--- config.mk ---
export PLATFORM = ihp-sg13g2
export DESIGN_NAME = record_serializer
export DESIGN_NICKNAME = d
export VERILOG_FILES = /design/src/rtl/record_serializer.sv
export SDC_FILE = /design/constraint.sdc
export NUM_CORES = 1
export LEC_CHECK = 0
export BUFFER_PORTS_ARGS = -buffer_cell sg13g2_buf_2
export CORE_MARGIN = 20
export CORE_UTILIZATION = 58
export CTS_CLUSTER_SIZE = 6
export DETAILED_ROUTE_END_ITERATION = 8
export GPL_TIMING_DRIVEN = 0
export PLACE_DENSITY = 0.91
export SYNTH_ARGS = -nofsm -noshare
export SYNTH_HDL_FRONTEND = slang
export SYNTH_SLANG_ARGS = --single-unit
--- constraint.sdc ---
create_clock -name clk_i -period 6.4 [get_ports clk_i]
set_input_delay 0.96 -clock clk_i [delete_from_list [all_inputs] [get_ports clk_i]]
set_output_delay 0.96 -clock clk_i [all_outputs]
set_load 0.01 [all_outputs]
--- src/rtl/record_serializer.sv ---
// Frames TDC records as SYNC, SEQ, payload bytes (LSB first) and an XOR checksum for the host output mux.
// A one-record holding register lets the next record be accepted while the current frame drains.
module record_serializer #(
  parameter int          REC_WIDTH = 98,
  parameter logic [7:0]  SYNC_BYTE = 8'hA5
) (
  input  logic                 clk_i,
  input  logic                 reset_i,
  input  logic [REC_WIDTH-1:0] rec_i,
  input  logic                 rec_valid_i,
  output logic                 rec_ready_o,
  output logic                 omux_req_o,
  input  logic                 omux_sel_i,
  output logic [7:0]           omux_data_o,
  output logic [15:0]          frames_o
);

  localparam int NBYTES = (REC_WIDTH + 7) / 8;
  localparam int SW     = NBYTES * 8;
  localparam logic [7:0] LAST_IDX = 8'(NBYTES - 1);

  typedef enum logic [2:0] {IDLE, SYNC, SEQ, DATA, CSUM} state_t;

  state_t               state_reg;
  logic [REC_WIDTH-1:0] hold_reg;
  logic                 hold_full_reg;
  logic [SW-1:0]        shift_reg;
  logic [7:0]           index_reg;
  logic [7:0]           seq_reg;
  logic [7:0]           csum_reg;
  logic [15:0]          frames_reg;

  logic accept;
  logic release_hold;

  assign accept       = rec_valid_i && !hold_full_reg;
  // The hold register empties either when idle or when the checksum byte of the current frame is consumed.
  assign release_hold = hold_full_reg &&
                        ((state_reg == IDLE) || (state_reg == CSUM && omux_sel_i));

  assign rec_ready_o = !hold_full_reg;
  assign frames_o    = frames_reg;
  assign omux_req_o  = (state_reg != IDLE);

  always_comb begin
    omux_data_o = 8'h00;
    case (state_reg)
      SYNC:    omux_data_o = SYNC_BYTE;
      SEQ:     omux_data_o = seq_reg;
      DATA:    omux_data_o = shift_reg[7:0];
      CSUM:    omux_data_o = csum_reg;
      default: omux_data_o = 8'h00;
    endcase
  end

  always_ff @(posedge clk_i or posedge reset_i) begin
    if (reset_i) begin
      hold_reg      <= '0;
      hold_full_reg <= 1'b0;
    end else begin
      if (accept) begin
        hold_reg <= rec_i;
      end
      if (accept) begin
        hold_full_reg <= 1'b1;
      end else if (release_hold) begin
        hold_full_reg <= 1'b0;
      end
    end
  end

  always_ff @(posedge clk_i or posedge reset_i) begin
    if (reset_i) begin
      state_reg  <= IDLE;
      shift_reg  <= '0;
      index_reg  <= 8'h00;
      seq_reg    <= 8'h00;
      csum_reg   <= 8'h00;
      frames_reg <= 16'h0000;
    end else begin
      case (state_reg)
        IDLE: begin
          if (hold_full_reg) begin
            shift_reg <= SW'(hold_reg);
            csum_reg  <= 8'h00;
            state_reg <= SYNC;
          end
        end
        SYNC: begin
          if (omux_sel_i) state_reg <= SEQ;
        end
        SEQ: begin
          if (omux_sel_i) begin
            csum_reg  <= csum_reg ^ seq_reg;
            index_reg <= 8'h00;
            state_reg <= DATA;
          end
        end
        DATA: begin
          if (omux_sel_i) begin
            csum_reg  <= csum_reg ^ shift_reg[7:0];
            shift_reg <= shift_reg >> 8;
            index_reg <= index_reg + 8'd1;
            if (index_reg == LAST_IDX) state_reg <= CSUM;
          end
        end
        CSUM: begin
          if (omux_sel_i) begin
            seq_reg    <= seq_reg + 8'd1;
            frames_reg <= frames_reg + 16'd1;
            // Chain straight into the next frame so no idle byte appears between frames.
            if (hold_full_reg) begin
              shift_reg <= SW'(hold_reg);
              csum_reg  <= 8'h00;
              state_reg <= SYNC;
            end else begin
              state_reg <= IDLE;
            end
          end
        end
        default: state_reg <= IDLE;
      endcase
    end
  end

endmodule

==> results.json, run 1 <==
{
  "wire_per_inst_um": 33.0,
  "antenna_found_initial": 0,
  "path_delay_family": "buffers and inverters",
  "routabilityCongestion": 0.545,
  "metal4_length_um": 814,
  "p_int_w": 0.00500,
  "postRouteAntennaNets": 0,
  "dieArea_um2": 50700,
  "cts_setup_buffers": 0,
  "p_sw_frac": 0.211,
  "ctsHoldBuffers": 0,
  "viasPerCell": 6.45,
  "routed_wl_um": 35400,
  "die_x_um": 225,
  "htreeDepth": 3,
  "ir_drop_mv": 1.92,
  "route.layer.metal2.wl_um": 18700,
  "ctsResizeCount": 0,
  "critical_path_class": "flip-flop to output port",
  "hpwl_um": 26600,
  "slowest_delay_ns": 0.23,
  "crit_top_cell": "buf_1",
  "crit_slowest_cell": "dfrbpq_1",
  "io_buffers": 126,
  "outcome": "finished, final reports clean",
  "cts_buffers": 49,
  "synth.ff_latch_count": 240,
  "synth_fp_nets": 919,
  "leakagePower_nw": 839,
  "cts_root_buffer": "buf_8",
  "max_freq_ghz": 0.399,
  "vias": 6924,
  "final-setup-viol-count": 0,
  "drv_fanout": 0,
  "post-route-period-util": 0.392,
  "pwr-share-seq": 0.506,
  "yosys_warnings": 1,
  "slew_viol_final": 0,
  "power_frac_comb": 0.262,
  "grt_pass1_wl_um": 54500,
  "dpl_cell_area_um2": 21600,
  "fin_skew_ns": 0.00611,
  "syn_area_per_cell_um2": 24.3,
  "nets": 1178,
  "start_kind": "flip-flop",
  "route.metal3.wl_um": 15900,
  "tapCellCount": 0,
  "grt_pass1_vias": 7489,
  "dr.pass1.iters": 4,
  "cts_tree": "done",
  "tightestPinTransition_ns": 0.341,
  "postLayoutCoreUtil": 0.705,
  "power_switching_w": 0.00134,
  "arrival_ns": 1.55,
  "synthToLayoutAreaGrowth_pct": 19.0,
  "final_area_um2": 23600,
  "hold_class": "flip-flop to flip-flop",
  "grt_max_degree": 9,
  "timing.final.crit_period_ns": 2.51,
  "slew_headroom": 0.864,
  "grt_overflow": 0,
  "hold_viol": 0,
  "setup_tns_ns": 0,
  "worstSkewPairLatency_ns": 0.30,
  "rsz0062_at_grt": "false",
  "synth_area_um2": 19900,
  "crit_fanout": 8,
  "drive_gt1_frac": 0.202,
  "ys_seq_area_frac": 0.592,
  "max_cap_violations": 0,
  "core-area_um2": 33500,
  "synth_cells": 817,
  "rrSetupSlack_ns": 4.28,
  "required_ns": 5.44,
  "antenna_cells": 0,
  "crit_path_cell_trace": "buf_16, buf_1, buf_1, buf_1, a22oi_1, o21ai_1, buf_2",
  "initial_core_util": 0.592,
  "clock-sinks": 240,
  "clockBufferDepth": 3,
  "worstPathBufferInverterCount": 5,
  "yosysUniqueCellTypes": 31,
  "drc_errors": 0,
  "grt_use_total": 0.0922,
  "clk_pin_slew_worst_paths_ns": 0.02,
  "fp.dieH_um": 225,
  "rows": 48,
  "pwr-share-clk": 0.232,
  "power_density_nw_per_um2": 268,
  "io_pins": 128,
  "crit_path_end_kind": "output port",
  "drtIter0Drc": 330
}
## placed cells by master, fill, tap and decap left out, drive strengths merged, types with 21 or more instances in the layout
master  Yosys  routed
buf        55     312
mux2      279     279
dfrbpq    240     240
nand2      39      39
o21ai      37      37
inv        29      29
xnor2      25      25
nand3      21      21
nor2       21      21
## routing by layer
metal	vias to the layer above	share of wire	track usage
Metal5	-	0	0
Metal4	0	0.023	0.00104
Metal3	141	0.45	0.149
Metal2	3204	0.53	0.227
Metal1	3579	-	-
## worst register-to-register path, delay by kind of cell, from the launching register on
| kind | cells | stage delay [ns] |
|---|---|---|
| simple gates | 3 | 0.43 |
| mux | 1 | 0.25 |
| buf+inv | 7 | 1.08 |
| flops | 1 | 0.21 |
## layout make-up
| cell class | count | area, um^2 |
|---|---|---|
| repair buffers | 208 | 1740 |
| flip-flops and latches | 240 | 11800 |
| clock buffers | 49 | 2030 |
| inverters | 29 | 158 |
| plain buffers | 55 | 797 |
| fillers | 1309 | 9900 |
| multi-input cells | 493 | 7150 |
## Yosys cell counts
cell type,count,area share
a21o_1,5,0.0032
a21oi_1,10,0.0046
a221oi_1,1,0.00073
a22oi_1,7,0.0038
and2_1,7,0.0032
and3_1,1,0.00064
and4_1,5,0.0037
buf_1,16,0.0058
buf_16,4,0.0091
buf_2,15,0.0069
buf_4,12,0.0088
buf_8,8,0.0095
dfrbpq_1,240,0.59
inv_1,29,0.0079
mux2_1,279,0.25
nand2_1,38,0.014
nand2_2,1,0.00055
nand2b_1,4,0.0018
nand3_1,21,0.0096
nand3b_1,3,0.0019
nand4_1,6,0.0033
nor2_1,20,0.0073
nor2_2,1,0.00055
nor2b_1,4,0.0018
nor2b_2,1,0.00064
nor3_1,10,0.0046
nor4_1,3,0.0016
o21ai_1,37,0.017
or2_1,1,0.00046
xnor2_1,25,0.018
xor2_1,3,0.0022
## metrics by stage
stage | setup slack [ns] | total power [W] | cells | hold slack (ns)
after floorplan | 1.17 | 0.00447 | 817 | 0.266
after global routing | 3.76 | 0.00658 | 1074 | 0.304
after detailed placement | 3.82 | 0.00486 | 1025 | 0.273
final | 3.89 | 0.00634 | 1074 | 0.286
after CTS | 3.88 | 0.00635 | 1074 | 0.290
after global placement | -0.159 | 0.00478 | 943 | 0.270
## cells by family (layout without fill, tap and decap cells)
family,after synthesis,after routing,share of synthesized area
xor+xnor,28,28,0.0205
flops,240,240,0.592
compound gates,60,60,0.0292
mux,279,279,0.255
buf+inv,84,341,0.0480
simple gates,126,126,0.0555
## power groups by stage
stage | Sequential (W) | Clock (W) | Combinational [W]
floorplan | 0.00314 | 0 | 0.00133
global placement | 0.00325 | 0 | 0.00153
detailed placement | 0.00322 | 0 | 0.00164
CTS | 0.00322 | 0.00148 | 0.00166
global route | 0.00326 | 0.00153 | 0.00179
finish | 0.00321 | 0.00147 | 0.00166
## final timing paths
| check | startpoint | end | cells past startpoint |
|---|---|---|---|
| worst min register to register | frames_o[15] | frames_o[15] | 1 |
| worst max-delay path | state_reg[0] | omux_data_o[5] | 7 |
| worst min-delay path | frames_o[15] | frames_o[15] | 1 |
| max in group asynchronous | reset_i | frames_o[8] | 6 |
| min in group asynchronous | reset_i | shift_reg[22] | 3 |
| worst max register to register | state_reg[0] | shift_reg[76] | 11 |
No activity file was read; power rests on OpenSTA's default activity.
==> run 2, diff against run 1 <==
- clock period: 6.4 -> 2.6 ns (I/O delays scaled with it)
==> results.json, run 2 (same netlist as run 1, synthesis figures left out) <==
{
  "nets": 1178,
  "vias": 6986,
  "antenna_found_initial": 0,
  "slowest_delay_ns": 0.27,
  "postRouteAntennaNets": 0,
  "dpl_cell_area_um2": 21600,
  "cts_buffers": 49,
  "initial_core_util": 0.592,
  "regArea_um2": 11800,
  "power_density_nw_per_um2": 663,
  "die_x_um": 225,
  "crit_slowest_cell": "buf_1",
  "rows": 48,
  "stdcell_count": 1074,
  "worst_r2r_startpoint": "state_reg[0]",
  "worstPathBufferInverterCount": 7,
  "dieArea_um2": 50700,
  "clk_pin_slew_worst_paths_ns": 0.02,
  "hpwl_um": 26900,
  "rsz0062_at_grt": "false",
  "final_area_um2": 23600,
  "setup.worst_path.start": "state_reg[0]",
  "required_ns": 2.78,
  "crit_path_end_kind": "flip-flop",
  "route.layer.metal2.wl_um": 20100,
  "fin_skew_ns": 0.0128,
  "htreeDepth": 3,
  "grt_overflow": 0,
  "dp.cells": 1025,
  "path_delay_family": "buffers and inverters",
  "drv_fanout": 0,
  "grt_max_degree": 9,
  "min_from": "rec_i[0]",
  "grt_pass1_vias": 7448,
  "routabilityCongestion": 0.538,
  "start_kind": "flip-flop",
  "arrival_ns": 2.25,
  "synthToLayoutAreaGrowth_pct": 19.0,
  "slew_headroom": 0.870,
  "final-setup-viol-count": 0,
  "ir_drop_mv": 6.81,
  "cts_tree": "done",
  "slew_viol_final": 0,
  "clock-sinks": 240,
  "cts_root_buffer": "buf_8",
  "tightestPinTransition_ns": 0.327,
  "metal4_length_um": 801,
  "max_freq_ghz": 0.482,
  "worstSkewPairLatency_ns": 0.30,
  "crit_fanout": 8,
  "drive_gt1_frac": 0.203,
  "crit_path_cell_trace": "buf_16, buf_1, nor2_2, nand3_1, nand2_2, buf_8, buf_16, buf_1, buf_16, buf_1, mux2_1",
  "viasPerCell": 6.50,
  "cts_setup_buffers": 0,
  "final_common_cell": "mux2_1",
  "grt_pass1_wl_um": 55200,
  "leakagePower_nw": 834,
  "outcome": "finished, final reports clean",
  "p_total_w": 0.0157,
  "routed_wl_um": 36500,
  "critical_path_class": "flip-flop to flip-flop",
  "io_pins": 128,
  "route.metal3.wl_um": 15600,
  "post-route-period-util": 0.798,
  "io_buffers": 126,
  "ctsResizeCount": 0,
  "clockBufferDepth": 3,
  "wire_per_inst_um": 34.0,
  "grt_use_total": 0.0941,
  "setup_tns_ns": 0,
  "timing.final.crit_period_ns": 2.07,
  "hold_class": "primary input to flip-flop",
  "max_cap_violations": 0,
  "core-area_um2": 33500,
  "drtIter0Drc": 322,
  "dr.pass1.iters": 4,
  "antenna_cells": 0,
  "tapCellCount": 0,
  "fp.dieH_um": 225,
  "fill_cells": 1324,
  "multi_input_area_um2": 7150,
  "ctsHoldBuffers": 0,
  "drc_errors": 0,
  "layout_common_cells": "mux2_1 (279), dfrbpq_1 (240), buf_2 (141)",
  "hold_viol": 0
}
-- run 2: per-stage QoR --
step / setup slack [ns] / hold slack [ns] / util
finish: 0.526 / 0.276 / 0.705
global route: 0.424 / 0.244 / 0.705
CTS: 0.515 / 0.256 / 0.705
detailed placement: 0.573 / 0.274 / 0.644
global placement: 0.442 / 0.271 / 0.627
floorplan: 0.946 / 0.266 / -
-- run 2: per-layer routing --
layer   track usage  up-vias  share of wire
Metal1            -     3574              -
Metal2        0.242     3274           0.55
Metal3        0.144      138           0.43
Metal4      0.00104        0          0.022
Metal5            0        -              0
-- run 2: power breakdown --
| group | total [W] | switching (W) | internal (W) |
|---|---|---|---|
| logic | 0.00412 | 0.00156 | 0.00256 |
| clock network | 0.00363 | 0.00115 | 0.00248 |
| registers | 0.00791 | 0.000631 | 0.00728 |
| total | 0.0157 | 0.00334 | 0.0123 |
-- run 2: layout make-up --
type	instances	area share
Clock buffer	49	0.0858
Timing Repair Buffer	208	0.0735
Inverter	29	0.00691
Sequential cell	240	0.497
Buffer	55	0.0337
Multi-Input combinational cell	493	0.303
-- run 2: worst paths after layout --
path	end	slack, ns	cells after the start
min reg2reg	frames_o[15]	0.28	1
min in group asynchronous	shift_reg[25]	0.73	4
max reg2reg	shift_reg[72]	0.53	11
max in group asynchronous	hold_reg[87]	1.03	7
min	hold_reg[0]	0.28	2
max	shift_reg[72]	0.53	11
==> run 3, diff against run 2 <==
- ABC_AREA: unset -> 1
- clock period: 2.6 -> 2.14 ns (I/O delays scaled with it)
==> results.json, run 3 <==
{
  "fin_skew_ns": 0.00991,
  "clk_pin_slew_worst_paths_ns": 0.02,
  "crit_fanout": 8,
  "worstRegToRegCells": 17,
  "synth_cells": 1076,
  "dr.pass1.iters": 5,
  "post-route-period-util": 0.939,
  "yosys_warnings": 1,
  "clockBufferDepth": 3,
  "ctsHoldBuffers": 0,
  "cts_buffers": 49,
  "fill_cells": 1357,
  "rrSetupSlack_ns": 0.13,
  "grt_max_degree": 9,
  "hold_depth": 2,
  "initial_core_util": 0.591,
  "synth_fp_nets": 1178,
  "rows": 48,
  "ys.flop_type": "dfrbpq_1",
  "pwr-share-seq": 0.496,
  "p_sw_frac": 0.260,
  "yosysUniqueCellTypes": 29,
  "max_cap_violations": 0,
  "routed_wl_um": 38700,
  "power_density_nw_per_um2": 812,
  "pwr-share-clk": 0.228,
  "drtIter0Drc": 509,
  "antenna_cells": 0,
  "io_pins": 128,
  "synth_common_cells": "dfrbpq_1 (240), nand2_1 (127), inv_1 (121), o21ai_1 (110)",
  "htreeDepth": 3,
  "ir_drop_mv": 15.2,
  "route.layer.metal2.wl_um": 20400,
  "timing.final.crit_period_ns": 2.01,
  "synth_top_cell_area_share": 0.596,
  "synth.most_common_cell": "dfrbpq_1",
  "clock-sinks": 240,
  "io_buffers": 127,
  "route.metal3.wl_um": 16300,
  "min_from": "rec_i[59]",
  "outcome": "finished, final reports clean",
  "wire_per_inst_um": 28.6,
  "routabilityCongestion": 0.563,
  "hpwl_um": 29300,
  "crit_path_end_kind": "flip-flop",
  "slew_viol_final": 0,
  "leakagePower_nw": 811,
  "synth.ff_latch_count": 240,
  "die_x_um": 224,
  "slew_headroom": 0.872,
  "metal4_length_um": 2030,
  "tapCellCount": 0,
  "cts_setup_buffers": 0,
  "r2r-end": "shift_reg[80]",
  "cts_root_buffer": "buf_8",
  "holdPathEnd": "hold_reg[59]",
  "power_frac_comb": 0.275,
  "synthToLayoutAreaGrowth_pct": 20.1,
  "hold_class": "primary input to flip-flop",
  "postRouteAntennaNets": 0,
  "ys_seq_area_frac": 0.596,
  "power_switching_w": 0.00500,
  "start_kind": "flip-flop",
  "core-area_um2": 33400,
  "rsz0062_at_grt": "false",
  "synthTopCellsByArea": "dfrbpq_1 (60%), mux2_1 (9.0%), o21ai_1 (5.1%), a21oi_1 (5.0%), nand2_1 (4.7%)",
  "yosysTopAreaCell": "dfrbpq_1",
  "drv_fanout": 0,
  "p_int_w": 0.0142,
  "final-setup-viol-count": 0,
  "antenna_found_initial": 0,
  "required_ns": 2.31,
  "drive_gt1_frac": 0.175,
  "max_freq_ghz": 0.498,
  "drc_errors": 0,
  "nets": 1456,
  "tightestPinTransition_ns": 0.320,
  "dieArea_um2": 50300,
  "hold_viol": 0,
  "grt_overflow": 0,
  "syn_area_per_cell_um2": 18.3,
  "viasPerCell": 6.28,
  "arrival_ns": 2.17,
  "worst_r2r_startpoint": "state_reg[2]",
  "grt_use_total": 0.101,
  "p_total_w": 0.0192,
  "synth_area_um2": 19700,
  "cts_tree": "done",
  "layout_common_cells": "dfrbpq_1 (240), buf_2 (142), nand2_1 (127)",
  "grt_pass1_vias": 8557,
  "fp.dieH_um": 224,
  "setup_tns_ns": 0,
  "final_common_cell": "dfrbpq_1",
  "worstSkewPairLatency_ns": 0.30,
  "grt_pass1_wl_um": 59900,
  "critical_path_class": "flip-flop to flip-flop",
  "vias": 8495,
  "setup.worst_path.start": "state_reg[2]"
}
-- run 3: cells by family (layout without fill, tap and decap cells) --
group,Yosys count,count (layout),synth area share
AOI/OAI and AO/OA,224,224,0.104
xor gates and xnor gates,18,18,0.0133
buffers and inverters,185,461,0.0707
DFF,240,240,0.596
muxes,98,98,0.0902
and+or+nand+nor,311,311,0.126
-- run 3: power by group through the flow --
| stage | Combinational, W | Sequential, W | Clock (W) |
|---|---|---|---|
| CTS | 0.00522 | 0.00955 | 0.00439 |
| global route | 0.00584 | 0.00968 | 0.00456 |
| detailed placement | 0.00509 | 0.00959 | 0 |
| floorplan | 0.00365 | 0.00934 | 0 |
| finish | 0.00529 | 0.00954 | 0.00439 |
| global placement | 0.00458 | 0.00955 | 0 |
-- run 3: worst max path at each step --
stage | endpoint | slack [ns] | cells past startpoint
global route | omux_data_o[2] | 0.01 | 13
detailed placement | shift_reg[80] | -0.15 | 17
finish | shift_reg[80] | 0.13 | 17
global placement | frames_o[15] | 0.06 | 2
floorplan | csum_reg[0] | 0.55 | 1
CTS | omux_data_o[5] | 0.02 | 13
-- run 3: metal layers --
metal / track usage / vias to the layer above / share of wire
Metal1: - / 4263 / -
Metal2: 0.265 / 3882 / 0.53
Metal3: 0.150 / 346 / 0.42
Metal4: 0.00304 / 4 / 0.052
Metal5: 0 / - / 0.00062
-- run 3: cell type report --
| cell class | instances | area, um^2 | area share |
|---|---|---|---|
| clock buffers | 49 | 2030 | 0.0856 |
| plain buffers | 62 | 724 | 0.0306 |
| multi-input cells | 651 | 6560 | 0.277 |
| repair buffers | 227 | 1910 | 0.0807 |
| flip-flops and latches | 240 | 11800 | 0.497 |
| inverters | 123 | 686 | 0.0290 |
-- run 3: repair_timing --
action | in CTS | in global routing
pin swaps | 0 | 2
gates resized for setup | 7 | 5
endpoints found under the setup margin | 63 | 6
-- run 3: stage by stage --
step	std cells	util	hold slack (ns)	cell area [um^2]	setup slack, ns
floorplan	1076	-	0.261	19700	0.555
global placement	1203	0.626	0.272	20900	0.0562
detailed placement	1303	0.647	0.282	21600	-0.153
CTS	1352	0.709	0.191	23600	0.0225
global route	1352	0.709	0.179	23700	0.0116
finish	1352	0.709	0.214	23700	0.131
-- run 3: worst max-delay path, stage by stage (launching register included) --
cell,delay [ns]
dfrbpq_1,0.16
buf_2,0.10
nor2_1,0.09
inv_2,0.06
nor2_2,0.07
buf_8,0.08
buf_4,0.12
inv_2,0.04
nor2_1,0.08
nor2_1,0.07
nor2b_2,0.07
buf_4,0.15
buf_8,0.09
buf_2,0.17
buf_8,0.12
buf_1,0.18
nand2_1,0.14
o21ai_1,0.07
